`src/rtl/calc_cmd_driver.sv`:
```
// ---------------------------------------------------------------------------
// calc_cmd_driver
//
// Host-side initiator for the calculator chip command pins. Commands
// (opcode + operand) are queued in a small FIFO and replayed one at a time
// with fixed pin timing: setup, a one-cycle strobe, release, then a capture
// wait. The chip's result byte and flags are then presented on a response
// port.
//
// Handshakes: a transfer happens on a rising edge where valid && ready are
// both high. A source never withdraws valid or changes its payload until the
// transfer. A sink may raise or drop ready freely.
//
// Ports
//   clk, rst                 single clock, synchronous active-high reset
//   cmd_valid/cmd_ready      command in; cmd_ready = FIFO not full
//   cmd_op[3:0], cmd_data    opcode and operand (operand unused for unary ops)
//   rsp_valid/rsp_ready      response out; rsp_* held until accepted
//   rsp_op, rsp_result,      completed opcode, sampled result/flags,
//   rsp_flags, rsp_err       err = reserved opcode (never sent to the chip)
//   busy                     FSM not idle or FIFO not empty
//   calc_data, calc_op,      chip operand, opcode and strobe pins
//   calc_strobe
//   calc_result, calc_flags  chip result and flag pins
//   dbg_state_o              current FSM state (IDLE = 0)
// ---------------------------------------------------------------------------
module calc_cmd_driver #(
  parameter int FIFO_DEPTH    = 4,
  parameter int SETUP_CYCLES  = 1,
  parameter int CAPTURE_DELAY = 1
) (
  input  logic       clk,
  input  logic       rst,
  input  logic       cmd_valid,
  output logic       cmd_ready,
  input  logic [3:0] cmd_op,
  input  logic [7:0] cmd_data,
  output logic       rsp_valid,
  input  logic       rsp_ready,
  output logic [3:0] rsp_op,
  output logic [7:0] rsp_result,
  output logic [2:0] rsp_flags,
  output logic       rsp_err,
  output logic       busy,
  output logic [7:0] calc_data,
  output logic [3:0] calc_op,
  output logic       calc_strobe,
  input  logic [7:0] calc_result,
  input  logic [2:0] calc_flags,
  output logic [2:0] dbg_state_o
);

  localparam int AW   = $clog2(FIFO_DEPTH);
  localparam int CMAX = (SETUP_CYCLES > CAPTURE_DELAY) ? SETUP_CYCLES : CAPTURE_DELAY;
  // Down-counter runs from N-1 to 0, so it only needs to hold CMAX-1.
  localparam int CW   = (CMAX > 1) ? $clog2(CMAX) : 1;

  typedef enum logic [2:0] {
    S_IDLE    = 3'd0,
    S_SETUP   = 3'd1,
    S_STROBE  = 3'd2,
    S_RELEASE = 3'd3,
    S_WAIT    = 3'd4,
    S_RESP    = 3'd5
  } state_e;

  // -------------------------------------------------------------------------
  // Command FIFO. Pointers carry one extra wrap bit so full and empty can be
  // told apart without a separate occupancy counter.
  // -------------------------------------------------------------------------
  logic [3:0]  fifo_op_q   [FIFO_DEPTH];
  logic [7:0]  fifo_data_q [FIFO_DEPTH];
  logic [AW:0] wr_ptr_q, rd_ptr_q;
  logic        fifo_empty, fifo_full;
  logic        push, pop;
  logic [3:0]  head_op;
  logic [7:0]  head_data;

  assign fifo_empty = (wr_ptr_q == rd_ptr_q);
  assign fifo_full  = (wr_ptr_q[AW] != rd_ptr_q[AW]) &&
                      (wr_ptr_q[AW-1:0] == rd_ptr_q[AW-1:0]);
  assign cmd_ready  = !fifo_full;
  assign push       = cmd_valid && cmd_ready;
  assign head_op    = fifo_op_q[rd_ptr_q[AW-1:0]];
  assign head_data  = fifo_data_q[rd_ptr_q[AW-1:0]];

  // Storage needs no reset: entries are only read behind the write pointer.
  always_ff @(posedge clk) begin
    if (push) begin
      fifo_op_q[wr_ptr_q[AW-1:0]]   <= cmd_op;
      fifo_data_q[wr_ptr_q[AW-1:0]] <= cmd_data;
    end
  end

  always_ff @(posedge clk) begin
    if (rst) begin
      wr_ptr_q <= '0;
      rd_ptr_q <= '0;
    end else begin
      if (push) wr_ptr_q <= wr_ptr_q + 1'b1;
      if (pop)  rd_ptr_q <= rd_ptr_q + 1'b1;
    end
  end

  // -------------------------------------------------------------------------
  // Opcode classes: 0xB/0xC are reserved and never reach the pins; 5..0xA
  // are unary and leave the operand pins at their previous value.
  // -------------------------------------------------------------------------
  logic head_reserved, head_unary;
  assign head_reserved = (head_op == 4'hB) || (head_op == 4'hC);
  assign head_unary    = (head_op >= 4'h5) && (head_op <= 4'hA);

  // -------------------------------------------------------------------------
  // Sequencing FSM
  // -------------------------------------------------------------------------
  state_e      state_q, state_d;
  logic [CW-1:0] cnt_q, cnt_d;
  logic [3:0]  calc_op_q, calc_op_d;
  logic [7:0]  calc_data_q, calc_data_d;
  logic        calc_strobe_q, calc_strobe_d;
  logic        rsp_valid_q, rsp_valid_d;
  logic [3:0]  rsp_op_q, rsp_op_d;
  logic [7:0]  rsp_result_q, rsp_result_d;
  logic [2:0]  rsp_flags_q, rsp_flags_d;
  logic        rsp_err_q, rsp_err_d;
  logic        launch;

  always_comb begin
    state_d      = state_q;
    cnt_d        = cnt_q;
    calc_op_d    = calc_op_q;
    calc_data_d  = calc_data_q;
    rsp_valid_d  = rsp_valid_q;
    rsp_op_d     = rsp_op_q;
    rsp_result_d = rsp_result_q;
    rsp_flags_d  = rsp_flags_q;
    rsp_err_d    = rsp_err_q;
    launch       = 1'b0;

    case (state_q)
      S_IDLE: begin
        if (!fifo_empty) launch = 1'b1;
      end
      S_SETUP: begin
        if (cnt_q == '0) state_d = S_STROBE;
        else             cnt_d   = cnt_q - 1'b1;
      end
      S_STROBE: begin
        state_d = S_RELEASE;
      end
      S_RELEASE: begin
        state_d = S_WAIT;
        cnt_d   = CW'(CAPTURE_DELAY - 1);
      end
      S_WAIT: begin
        if (cnt_q == '0) begin
          state_d      = S_RESP;
          rsp_valid_d  = 1'b1;
          rsp_op_d     = calc_op_q;
          rsp_result_d = calc_result;
          rsp_flags_d  = calc_flags;
          rsp_err_d    = 1'b0;
        end else begin
          cnt_d = cnt_q - 1'b1;
        end
      end
      S_RESP: begin
        if (rsp_ready) begin
          rsp_valid_d = 1'b0;
          // Chain straight into the next command to save the IDLE cycle.
          if (!fifo_empty) launch = 1'b1;
          else             state_d = S_IDLE;
        end
      end
      default: state_d = S_IDLE;
    endcase

    // Shared pop path for IDLE and RESP exit.
    if (launch) begin
      if (head_reserved) begin
        // Pins untouched; the error response is ready on the next cycle.
        state_d      = S_RESP;
        rsp_valid_d  = 1'b1;
        rsp_op_d     = head_op;
        rsp_result_d = 8'h00;
        rsp_flags_d  = 3'b000;
        rsp_err_d    = 1'b1;
      end else begin
        state_d   = S_SETUP;
        cnt_d     = CW'(SETUP_CYCLES - 1);
        calc_op_d = head_op;
        if (!head_unary) calc_data_d = head_data;
      end
    end

    // Strobe is registered, so it is high exactly while the FSM sits in STROBE.
    calc_strobe_d = (state_d == S_STROBE);
  end

  assign pop = launch;

  always_ff @(posedge clk) begin
    if (rst) begin
      state_q       <= S_IDLE;
      cnt_q         <= '0;
      calc_op_q     <= '0;
      calc_data_q   <= '0;
      calc_strobe_q <= 1'b0;
      rsp_valid_q   <= 1'b0;
      rsp_op_q      <= '0;
      rsp_result_q  <= '0;
      rsp_flags_q   <= '0;
      rsp_err_q     <= 1'b0;
    end else begin
      state_q       <= state_d;
      cnt_q         <= cnt_d;
      calc_op_q     <= calc_op_d;
      calc_data_q   <= calc_data_d;
      calc_strobe_q <= calc_strobe_d;
      rsp_valid_q   <= rsp_valid_d;
      rsp_op_q      <= rsp_op_d;
      rsp_result_q  <= rsp_result_d;
      rsp_flags_q   <= rsp_flags_d;
      rsp_err_q     <= rsp_err_d;
    end
  end

  assign calc_op     = calc_op_q;
  assign calc_data   = calc_data_q;
  assign calc_strobe = calc_strobe_q;
  assign rsp_valid   = rsp_valid_q;
  assign rsp_op      = rsp_op_q;
  assign rsp_result  = rsp_result_q;
  assign rsp_flags   = rsp_flags_q;
  assign rsp_err     = rsp_err_q;
  assign busy        = (state_q != S_IDLE) || !fifo_empty;
  assign dbg_state_o = state_q;

endmodule

```
`config.mk`:
```
export PLATFORM = ihp-sg13g2
export DESIGN_NAME = calc_cmd_driver
export DESIGN_NICKNAME = d
export VERILOG_FILES = /design/src/rtl/calc_cmd_driver.sv
export SDC_FILE = /design/constraint.sdc
export NUM_CORES = 1
export LEC_CHECK = 0
export ABC_CLOCK_PERIOD_IN_PS = 1500
export BUFFER_PORTS_ARGS = -buffer_cell sg13g2_buf_1
export CAP_MARGIN = 5
export CORE_MARGIN = 35
export CORE_UTILIZATION = 45
export CTS_CLUSTER_SIZE = 7
export DETAILED_ROUTE_END_ITERATION = 12
export HOLD_SLACK_MARGIN = 0.05
export PLACE_DENSITY = 0.77
export SYNTH_ARGS = -nofsm -noshare
export SYNTH_HDL_FRONTEND = slang
export SYNTH_SLANG_ARGS = --single-unit
```
`constraint.sdc`:
```
create_clock -name clk -period 1.5 [get_ports clk]
set_input_delay 0.15 -clock clk [delete_from_list [all_inputs] [get_ports clk]]
set_output_delay 0.15 -clock clk [all_outputs]
set_load 0.01 [all_outputs]
```
==> results of run 1 <==
## sequential cells by signal (all words and copies together), names as in the netlist, named ones only
| signal | cells |
|---|---|
| rsp_flags | 3 |
| cnt_q | 1 |
| rsp_err | 1 |
| rd_ptr_q | 3 |
| calc_op | 4 |
| rsp_valid | 1 |
| wr_ptr_q | 3 |
| calc_strobe | 1 |
| rsp_result | 8 |
| calc_data | 8 |
| dbg_state_o | 3 |
| rsp_op | 4 |
| fifo_data_q | 32 |
| fifo_op_q | 16 |
## cell families after synthesis
family	after synthesis	synth area share (%)
AOI/OAI and AO/OA	42	5.28
xor gates and xnor gates	9	1.72
buffers and inverters	27	3.15
DFF	90	58.0
muxes	79	22.0
other	1	0.0955
and+or+nand+nor	81	9.70
## cell usage after synthesis
cell type         n
sg13g2_nand2b_1   3
sg13g2_buf_4      1
sg13g2_nand3_1   10
sg13g2_buf_8      2
sg13g2_and3_1     2
sg13g2_and4_1     1
sg13g2_a22oi_1    3
sg13g2_tiehi      1
sg13g2_nor3_2     1
sg13g2_or2_1      4
sg13g2_a221oi_1   2
sg13g2_mux2_1    67
sg13g2_and2_2     1
sg13g2_o21ai_1   19
sg13g2_a21o_1     1
sg13g2_nor2b_1    9
sg13g2_dfrbpq_1  90
sg13g2_nand2_1   14
sg13g2_mux4_1    12
sg13g2_xor2_1     3
sg13g2_a21oi_1   17
sg13g2_and3_2     1
sg13g2_xnor2_1    6
sg13g2_buf_2      9
sg13g2_and2_1    15
sg13g2_nor3_1     3
sg13g2_or3_1      1
sg13g2_nor2_1    10
sg13g2_nand3b_1   3
sg13g2_inv_1      7
sg13g2_nand4_1    3
sg13g2_buf_1      8
## through the flow
stage	area [µm²]	util, %	total power [µW]	cells	hold WS [ps]
2_1_floorplan	8240	-	5820	418	269
3_3_place_gp	8710	53.9	6260	487	288
3_5_place_dp	8710	53.9	6340	487	309
4_1_cts	9280	57.4	7790	519	51.3
5_1_grt	9320	57.7	8100	523	44.4
6_report	9320	57.7	7740	523	56.8
## power groups by stage
stage / clock [µW] / sequential, µW / combinational, µW
finish: 1430 / 4460 / 1850
CTS: 1460 / 4470 / 1860
global placement: 0 / 4470 / 1790
detailed placement: 0 / 4500 / 1840
global route: 1540 / 4520 / 2030
floorplan: 0 / 4430 / 1390
## worst max-delay path, stage by stage (launching register included)
cell             delay [ps]
sg13g2_dfrbpq_2         240
sg13g2_mux4_1           290
sg13g2_buf_1             90
sg13g2_nor2_1            80
sg13g2_mux2_1           170
sg13g2_a21oi_1          140
sg13g2_buf_2            150
sg13g2_and2_1            80
## layer usage
metal	part of all wire (%)	GRT usage, %	vias up
Metal1	-	-	1546
Metal2	54	11.4	1242
Metal3	46	7.64	19
Metal4	0.53	0	0
Metal5	0	0	-
## area by class of cell
cell class	count	area [µm²]	area share (%)
clock buffers	17	392	4.20
multi-input cells	211	2940	31.5
flip-flops and latches	90	4410	47.3
clock inverters	6	32.7	0.350
tie cells	90	653	7.01
repair buffers	102	856	9.18
inverters	7	38.1	0.409
## cells in the final DEF, fill, tap and decap left out, drive strengths merged
cell and n:
and4 1, xor2 3, a21o 1, buf 109
nand2b 3, or2 4, o21ai 19, a22oi 3
nand2 14, inv 13, xnor2 6, and3 3
dlygate4sd3 10, a221oi 2, nand3b 3, nor3 4
or3 1, nor2b 9, a21oi 17, tiehi 90
mux4 12, nand3 10, nand4 3, dfrbpq 90
nor2 10, mux2 67, and2 16
## worst min path at each step
stage | slack (ps) | cells past startpoint | to | start
after floorplan | 270 | 2 | rsp_result[5]$_SDFF_PP0_ | rst
after global placement | 290 | 2 | rsp_err$_SDFF_PP0_ | rsp_err$_SDFF_PP0_
after detailed placement | 310 | 1 | fifo_data_q[0][3]$_DFFE_PP_ | fifo_data_q[0][3]$_DFFE_PP_
after CTS | 50 | 2 | fifo_op_q[0][1]$_DFFE_PP_ | cmd_op[1]
after global routing | 40 | 2 | fifo_op_q[2][2]$_DFFE_PP_ | cmd_op[2]
final | 60 | 2 | fifo_op_q[2][2]$_DFFE_PP_ | cmd_op[2]
## repair_timing
item / 4_1_cts / 5_1_grt
endpoints found under the hold margin: 25 / 1
setup buffers: 0 / 3
hold buffers: 9 / 1
resized for setup: 0 / 1
endpoints found under the setup margin: 0 / 8
==> flow_summary.yaml, run 1 <==
sta:
  report.final.slew_viol_count: 0
  max_clock_freq_mhz: 736
  setup_tns_ps: 0
  finalWorstPathRequiredPeriod_ps: 1360
  setup_ws_ps: 142
  drv_fanout: 1
  worst_pin_slew_ps: 223
  max_slew_margin_pct: 91.1
  timing.clock.skew_ps: 5.55
  hold_violations: 0
  final.period_utilization_pct: 90.5
  final-setup-viol-count: 0
  rsz_0062_raised_after_global_routing: "false"
routing:
  post-route-drc-count: 0
  first_iter_violations: 150
  metal4WireLength_um: 73
  finalWirelength_um: 13800
  wl_metal2_um: 7410
  post_dr_vias_cell: 5.37
  via_count: 2807
  metal3_wirelength_um: 6300
  drt-wirelength-per-cell_um: 26.4
  ant_nets: 0
  detailedRoute.firstPassIterationCount: 4
clock_tree:
  tritoncts: "built"
  cts_made_buffers: 17
  clock_sink_count: 90
  clkLatencyLatePin_ps: 330
  clock_path_buffers: 2
  clock_slew_seen_by_the_registers_of_the_worst_setup_and_hold_paths_ps: 40
  ctsHtreeMaxLevel: 4
  clock-root-buffer: "sg13g2_buf_4"
floorplan:
  floorplan.die_area_um2: 40000
  tapcell.inserted: 0
  ios: 62
  floorplan.die.height_um: 200
  chipWidth_um: 200
  rows: 33
  initial_core_util_pct: 47.0
  coreArea_um2: 16200
setup_path:
  cp.required_ps: 1720
  critical_path.startpoint_type: "flip-flop"
  worst-setup-path-type: "flip-flop to flip-flop"
  timing.reg2reg.setup_slack_ps: 140
  r2r_cells: 7
  timing.critical_path.arrival_ps: 1580
  crit-reg2reg-capture: "rsp_result[1]$_SDFF_PP0_"
  end_kind: "flip-flop"
  critPathMaxFanout: 8
  endpoint: "rsp_result[1]$_SDFF_PP0_"
pwr:
  combPwrFrac_pct: 24.0
  irDropWorstVdd_mv: 9.13
  cell_internal_pwr_uw: 5970
  leakage_power_uw: 0.481
  p_per_area_nw_per_um2: 830
  sequentialPowerShare_pct: 57.6
  netSwitchingPower_uw: 1760
  clock_share_of_power_pct: 18.4
  fraction_of_power_spent_switching_nets_pct: 22.8
layout:
  layout.filler_cells: 829
  signed_area_change_from_the_synthesized_netlist_to_the_final_layout_pct: 22.7
  n_antenna_cell: 0
  design.final.nets: 546
  drive_gt1_share_pct: 5.16
global_routing:
  grt_max_degree: 17
  grt.total_usage_pct: 4.67
  grt_first_pass_wirelength_um: 20800
  grt_pass1_vias: 2997
  grt_overflow_total: 0
  initial_antenna_violation_count: 0
placed_design:
  io_buffer_count: 61
  dp_worst_setup_slack_ps: 47.8
  gpl.final_weighted_congestion: 0.544
  hpwl_after_detailed_placement_um: 11100
synth:
  post_synth_main_area_contributors: "sg13g2_dfrbpq_1 (58%), sg13g2_mux2_1 (16%), sg13g2_mux4_1 (6.0%)"
  yosys.cell_types.count: 32
  synth_top_area_share_pct: 58.0
  synth_warnings: 1
  seq_area_frac_synth_pct: 58.0
  summed_instance_area_of_the_synthesized_netlist_um2: 7600
  syn-mean-instance-area_um2: 23.1
  syn_inst: 329
  ys_ff_latch: 90
  synth_area_leader_cell: "sg13g2_dfrbpq_1"
outcome:
  failed_checks: "max-fanout violations"
  status: "finished with violations"
worst_hold_path:
  hold_path_class: "primary input to flip-flop"
run:
  maxCapViolCount: 0
(Power assumes the default switching activity.)
==> inputs of run 2 (changes only) <==
--- a/config.mk
+++ b/config.mk
@@ -5,7 +5,7 @@
 export SDC_FILE = /design/constraint.sdc
 export NUM_CORES = 1
 export LEC_CHECK = 0
-export ABC_CLOCK_PERIOD_IN_PS = 1500
+export ABC_CLOCK_PERIOD_IN_PS = 1410
 export BUFFER_PORTS_ARGS = -buffer_cell sg13g2_buf_1
 export CAP_MARGIN = 5
 export CORE_MARGIN = 35
==> constraint.sdc (replaced) <==
create_clock -name clk -period 1.41 [get_ports clk]
set_input_delay 0.141 -clock clk [delete_from_list [all_inputs] [get_ports clk]]
set_output_delay 0.141 -clock clk [all_outputs]
set_load 0.01 [all_outputs]
==> flow_summary.yaml, run 2 (same netlist as run 1, synthesis figures left out) <==
floorplan:
  coreArea_um2: 16200
  initial_core_util_pct: 47.0
  rows: 33
  chipWidth_um: 200
  floorplan.die_area_um2: 40000
  floorplan.die.height_um: 200
  tapcell.inserted: 0
  ios: 62
layout:
  largest_register_ff_count: 32
  drive_gt1_share_pct: 5.08
  finalInstanceArea_um2: 9450
  signed_area_change_from_the_synthesized_netlist_to_the_final_layout_pct: 24.3
  n_antenna_cell: 0
  layout.cells.non_filler: 532
  design.final.nets: 555
  layout_common_cells: "sg13g2_tiehi (90), sg13g2_buf_1 (90), sg13g2_dfrbpq_1 (89)"
clock_tree:
  ctsHtreeMaxLevel: 4
  clock_sink_count: 90
  clock_path_buffers: 2
  clock-root-buffer: "sg13g2_buf_4"
  tritoncts: "built"
  clock_slew_seen_by_the_registers_of_the_worst_setup_and_hold_paths_ps: 40
  cts_made_buffers: 17
  clkLatencyLatePin_ps: 340
placed_design:
  placedInstanceArea_um2: 8750
  cell_count_after_placement: 491
  dp_worst_setup_slack_ps: 12.4
  io_buffer_count: 61
  gpl.final_weighted_congestion: 0.546
  hpwl_after_detailed_placement_um: 10900
routing:
  post-route-drc-count: 0
  finalWirelength_um: 13700
  drt-wirelength-per-cell_um: 25.7
  first_iter_violations: 120
  detailedRoute.firstPassIterationCount: 4
  via_count: 2897
  ant_nets: 0
  post_dr_vias_cell: 5.45
setup_path:
  end_kind: "flip-flop"
  worst-setup-path-type: "flip-flop to flip-flop"
  cp.required_ps: 1630
  critPathMaxFanout: 8
  critical_path.startpoint_type: "flip-flop"
  timing.critical_path.arrival_ps: 1510
run:
  maxCapViolCount: 0
global_routing:
  grt_pass1_vias: 3191
  grt_overflow_total: 0
  grt.total_usage_pct: 4.72
  grt_max_degree: 17
  initial_antenna_violation_count: 0
  grt_first_pass_wirelength_um: 21000
worst_hold_path:
  hold_path_class: "primary input to flip-flop"
pwr:
  fraction_of_power_spent_switching_nets_pct: 22.6
  p_per_area_nw_per_um2: 875
  clock_share_of_power_pct: 18.3
  irDropWorstVdd_mv: 7.57
  sequentialPowerShare_pct: 57.4
  combPwrFrac_pct: 24.3
  netSwitchingPower_uw: 1870
  cell_internal_pwr_uw: 6400
  leakage_power_uw: 0.479
outcome:
  status: "finished with violations"
  failed_checks: "max-fanout violations"
sta:
  final-setup-viol-count: 0
  setup_tns_ps: 0
  final.period_utilization_pct: 91.8
  rsz_0062_raised_after_global_routing: "false"
  setup_ws_ps: 115
  timing.clock.skew_ps: 5.90
  timing.hold.ws_ps: 67.5
  report.final.slew_viol_count: 0
  max_slew_margin_pct: 89.7
  drv_fanout: 1
  worst_pin_slew_ps: 259
  finalWorstPathRequiredPeriod_ps: 1290
  max_clock_freq_mhz: 772
  hold_violations: 0
run 2: cell types whose count changed in the layout (fill, tap and decap cells not counted), sizes merged:
cell	delta
dlygate4sd3	+5
buf	+4
run 2: layout make-up:
type / count / area (µm²)
fill: 812 / 6720
sequential: 90 / 4410
multi-input combinational: 211 / 2940
timing repair buffer: 111 / 978
tie: 90 / 653
clock buffer: 17 / 392
inverter: 7 / 38.1
clock inverter: 6 / 32.7
run 2: power by group through the flow:
| stage | combinational [µW] | clock [µW] | sequential (µW) |
|---|---|---|---|
| 2_1_floorplan | 1470 | 0 | 4720 |
| 3_3_place_gp | 1920 | 0 | 4760 |
| 3_5_place_dp | 1950 | 0 | 4790 |
| 4_1_cts | 2020 | 1550 | 4750 |
| 5_1_grt | 2210 | 1640 | 4800 |
| 6_report | 2010 | 1510 | 4740 |
run 2: path summary, 6_finish.rpt:
kind | slack, ps | from | to | depth (start not counted)
worst max-delay path | 120 | rd_ptr_q[2]$_SDFFE_PP0P_ | fifo_op_q[0][0]$_DFFE_PP_ | 7
worst min-delay path | 70 | calc_flags[0] | rsp_flags[0]$_SDFF_PP0_ | 3
worst min register to register | 310 | calc_op[3]$_SDFFE_PP0P_ | calc_op[3]$_SDFFE_PP0P_ | 2
worst max register to register | 120 | rd_ptr_q[2]$_SDFFE_PP0P_ | fifo_op_q[0][0]$_DFFE_PP_ | 7
run 2: metrics by stage:
| step | util [%] | power [µW] |
|---|---|---|
| 2_1_floorplan | - | 6190 |
| 3_3_place_gp | 54.1 | 6680 |
| 3_5_place_dp | 54.1 | 6750 |
| 4_1_cts | 58.1 | 8330 |
| 5_1_grt | 58.4 | 8660 |
| 6_report | 58.4 | 8260 |
run 2: critical path, cell delays in order (launching register included):
cell	delay (ps)
sg13g2_dfrbpq_1	210
sg13g2_xnor2_1	130
sg13g2_nand3b_1	130
sg13g2_buf_1	110
sg13g2_nand2_1	110
sg13g2_nor3_2	110
sg13g2_buf_2	190
sg13g2_mux2_1	200
run 2: what timing repair did:
action | 4_1_cts | 5_1_grt
hold buffers | 12 | 3
setup buffers | 2 | 1
resized for setup | 0 | 1
setup endpoints to repair | 1 | 12
hold endpoints to repair | 45 | 3
cloned | 0 | 0
pin swaps | 0 | 1
run 2: routing by layer:
metal | share of wire (%) | GRT usage (%) | vias to the layer above | wire, µm
Metal5 | 0 | 0 | - | 0
Metal2 | 53 | 11.3 | 1298 | 7190
Metal1 | - | - | 1569 | -
Metal3 | 46 | 7.89 | 30 | 6300
Metal4 | 1.3 | 0 | 0 | 179
==> inputs of run 3 (changes only) <==
--- a/config.mk
+++ b/config.mk
@@ -6,14 +6,15 @@
 export NUM_CORES = 1
 export LEC_CHECK = 0
 export ABC_CLOCK_PERIOD_IN_PS = 1410
-export BUFFER_PORTS_ARGS = -buffer_cell sg13g2_buf_1
 export CAP_MARGIN = 5
 export CORE_MARGIN = 35
 export CORE_UTILIZATION = 45
+export CTS_CLUSTER_DIAMETER = 150
 export CTS_CLUSTER_SIZE = 7
 export DETAILED_ROUTE_END_ITERATION = 12
+export DONT_BUFFER_PORTS = 1
 export HOLD_SLACK_MARGIN = 0.05
-export PLACE_DENSITY = 0.77
+export PLACE_DENSITY = 0.72
 export SYNTH_ARGS = -nofsm -noshare
 export SYNTH_HDL_FRONTEND = slang
 export SYNTH_SLANG_ARGS = --single-unit
==> constraint.sdc (replaced) <==
create_clock -name clk -period 1.41 [get_ports clk]
set_input_delay 0.141 -clock clk [delete_from_list [all_inputs] [get_ports clk]]
set_output_delay 0.141 -clock clk [all_outputs]
set_load 0.1 [all_outputs]
==> flow_summary.yaml, run 3 (same netlist as run 1, synthesis figures left out) <==
global_routing:
  grt_max_degree: 31
  grt_overflow_total: 0
  grt_first_pass_wirelength_um: 21100
  initial_antenna_violation_count: 0
  grt_pass1_vias: 3038
  grt.total_usage_pct: 4.75
setup_path:
  master_of_the_slowest_instance_on_the_critical_path: "sg13g2_dfrbpq_1"
  timing.reg2reg.setup_slack_ps: 80
  cpMostUsedCell: "sg13g2_buf_1"
  worst_path_largest_cell_delay_ps: 200
  r2r_cells: 8
  end_kind: "flip-flop"
  worstPathCellList: "xnor2_1 -> nand3b_1 -> buf_1 -> nand4_1 -> buf_1 -> buf_2 -> buf_8 -> mux2_1"
  reg2reg_from: "rd_ptr_q[2]$_SDFFE_PP0P_"
  timing.critical_path.arrival_ps: 1550
  critical_path.startpoint_type: "flip-flop"
  crit_family: "buffers and inverters"
  crit-reg2reg-capture: "fifo_data_q[3][2]$_DFFE_PP_"
  worst-setup-path-type: "flip-flop to flip-flop"
  path_buf_inv: 4
  critPathMaxFanout: 8
  cp.required_ps: 1630
sta:
  timing.clock.skew_ps: 5.18
  setup_tns_ps: 0
  max_clock_freq_mhz: 752
  report.final.slew_viol_count: 0
  final.period_utilization_pct: 94.4
  final-setup-viol-count: 0
  finalWorstPathRequiredPeriod_ps: 1330
  max_slew_margin_pct: 81.7
  worst_pin_slew_ps: 460
  hold_violations: 0
  drv_fanout: 2
floorplan:
  tapcell.inserted: 0
  chipWidth_um: 200
  ios: 62
  initial_core_util_pct: 47.0
  coreArea_um2: 16200
  floorplan.die_area_um2: 40000
  floorplan.die.height_um: 200
  rows: 33
clock_tree:
  clock_sink_count: 90
  ctsHtreeMaxLevel: 4
  clkLatencyLatePin_ps: 340
  tritoncts: "built"
  clock-root-buffer: "sg13g2_buf_4"
  clock_path_buffers: 2
  cts_made_buffers: 17
  clock_slew_seen_by_the_registers_of_the_worst_setup_and_hold_paths_ps: 40
routing:
  post_dr_vias_cell: 5.39
  ant_nets: 0
  drt-wirelength-per-cell_um: 26.7
  finalWirelength_um: 14100
  first_iter_violations: 147
  via_count: 2849
  post-route-drc-count: 0
  detailedRoute.firstPassIterationCount: 4
placed_design:
  io_buffer_count: 0
  gpl.final_weighted_congestion: 0.545
  placedInstanceArea_um2: 8510
  hpwl_after_detailed_placement_um: 10500
layout:
  largest_register_ff_count: 32
  n_antenna_cell: 0
  design.final.nets: 543
  most_frequent_standard_cell_in_the_layout_excluding_fill_and_tap_cells: "sg13g2_tiehi"
  signed_area_change_from_the_synthesized_netlist_to_the_final_layout_pct: 27.3
  drive_gt1_share_pct: 8.32
  reg_area_um2: 4420
  multi_input_comb_area_um2: 2950
  finalInstanceArea_um2: 9670
  layout_common_cells: "sg13g2_tiehi (90), sg13g2_dfrbpq_1 (84), sg13g2_mux2_1 (67)"
  layout.filler_cells: 801
pwr:
  p_per_area_nw_per_um2: 954
  leakage_power_uw: 0.472
  irDropWorstVdd_mv: 14.1
  fraction_of_power_spent_switching_nets_pct: 29.2
  clock_share_of_power_pct: 17.2
  netSwitchingPower_uw: 2700
  cell_internal_pwr_uw: 6530
  sequentialPowerShare_pct: 51.5
  total_power_uw: 9220
  combPwrFrac_pct: 31.3
worst_hold_path:
  hp-start: "rst"
  whs_endpoint: "calc_data[2]$_SDFFE_PP0P_"
  hold_path_class: "primary input to flip-flop"
  hold_depth: 4
outcome:
  failed_checks: "max-fanout violations"
  status: "finished with violations"
run:
  maxCapViolCount: 0
[run 3: how the worst max path moves through the flow]
stage | slack [ps] | cells past startpoint | end | start
2_1_floorplan | -430 | 8 | fifo_data_q[1][0]$_DFFE_PP_ | rd_ptr_q[0]$_SDFFE_PP0P_
3_3_place_gp | 60 | 7 | rsp_result[2]$_SDFF_PP0_ | flip-flop
3_5_place_dp | 6 | 7 | fifo_data_q[1][2]$_DFFE_PP_ | rd_ptr_q[1]$_SDFFE_PP0P_
4_1_cts | 1 | 6 | rsp_result[2]$_SDFF_PP0_ | flip-flop
5_1_grt | -10 | 5 | fifo_data_q[2][2]$_DFFE_PP_ | rd_ptr_q[2]$_SDFFE_PP0P_
6_report | 80 | 8 | fifo_data_q[3][2]$_DFFE_PP_ | rd_ptr_q[2]$_SDFFE_PP0P_
[run 3: power by group through the flow]
stage	clock (µW)	sequential, µW	combinational, µW
global route	1730	4810	3090
CTS	1630	4750	2870
floorplan	0	5450	1570
finish	1590	4750	2890
global placement	0	4770	2710
detailed placement	0	4790	2750
[run 3: metrics by stage]
stage	util [%]	setup slack (ps)	hold slack, ps	std cells
3_3_place_gp	52.7	59.6	212	455
6_report	59.8	79.3	119	529
3_5_place_dp	52.7	5.69	214	455
5_1_grt	59.8	-9.66	104	529
4_1_cts	59.1	1.24	-140	520
2_1_floorplan	-	-428	260	418
[run 3: metal layers]
| metal | GRT usage, % | wire length [µm] |
|---|---|---|
| Metal5 | 0 | 0 |
| Metal3 | 7.86 | 6610 |
| Metal2 | 11.5 | 7410 |
| Metal4 | 0 | 126 |
[run 3: cell type report]
| type | count | area share (%) |
|---|---|---|
| clock buffers | 26 | 4.73 |
| inverters | 7 | 0.413 |
| tie cells | 90 | 6.76 |
| clock inverters | 6 | 0.338 |
| repair buffers | 99 | 11.5 |
| multi-input cells | 211 | 30.5 |
| flip-flops and latches | 90 | 45.7 |
[run 3: timing repair]
item,in CTS,in global routing
setup buffers,0,5
hold endpoints to repair,90,25
endpoints found under the setup margin,9,48
pin swaps,0,6
hold buffers,33,6
gates resized for setup,3,8
[run 3: worst reg2reg max path: stages (launching register included)]
cell             delay (ps)
sg13g2_dfrbpq_1         200
sg13g2_xnor2_1          120
sg13g2_nand3b_1         130
sg13g2_buf_1            100
sg13g2_nand4_1          190
sg13g2_buf_1            110
sg13g2_buf_2            110
sg13g2_buf_8            110
sg13g2_mux2_1           140
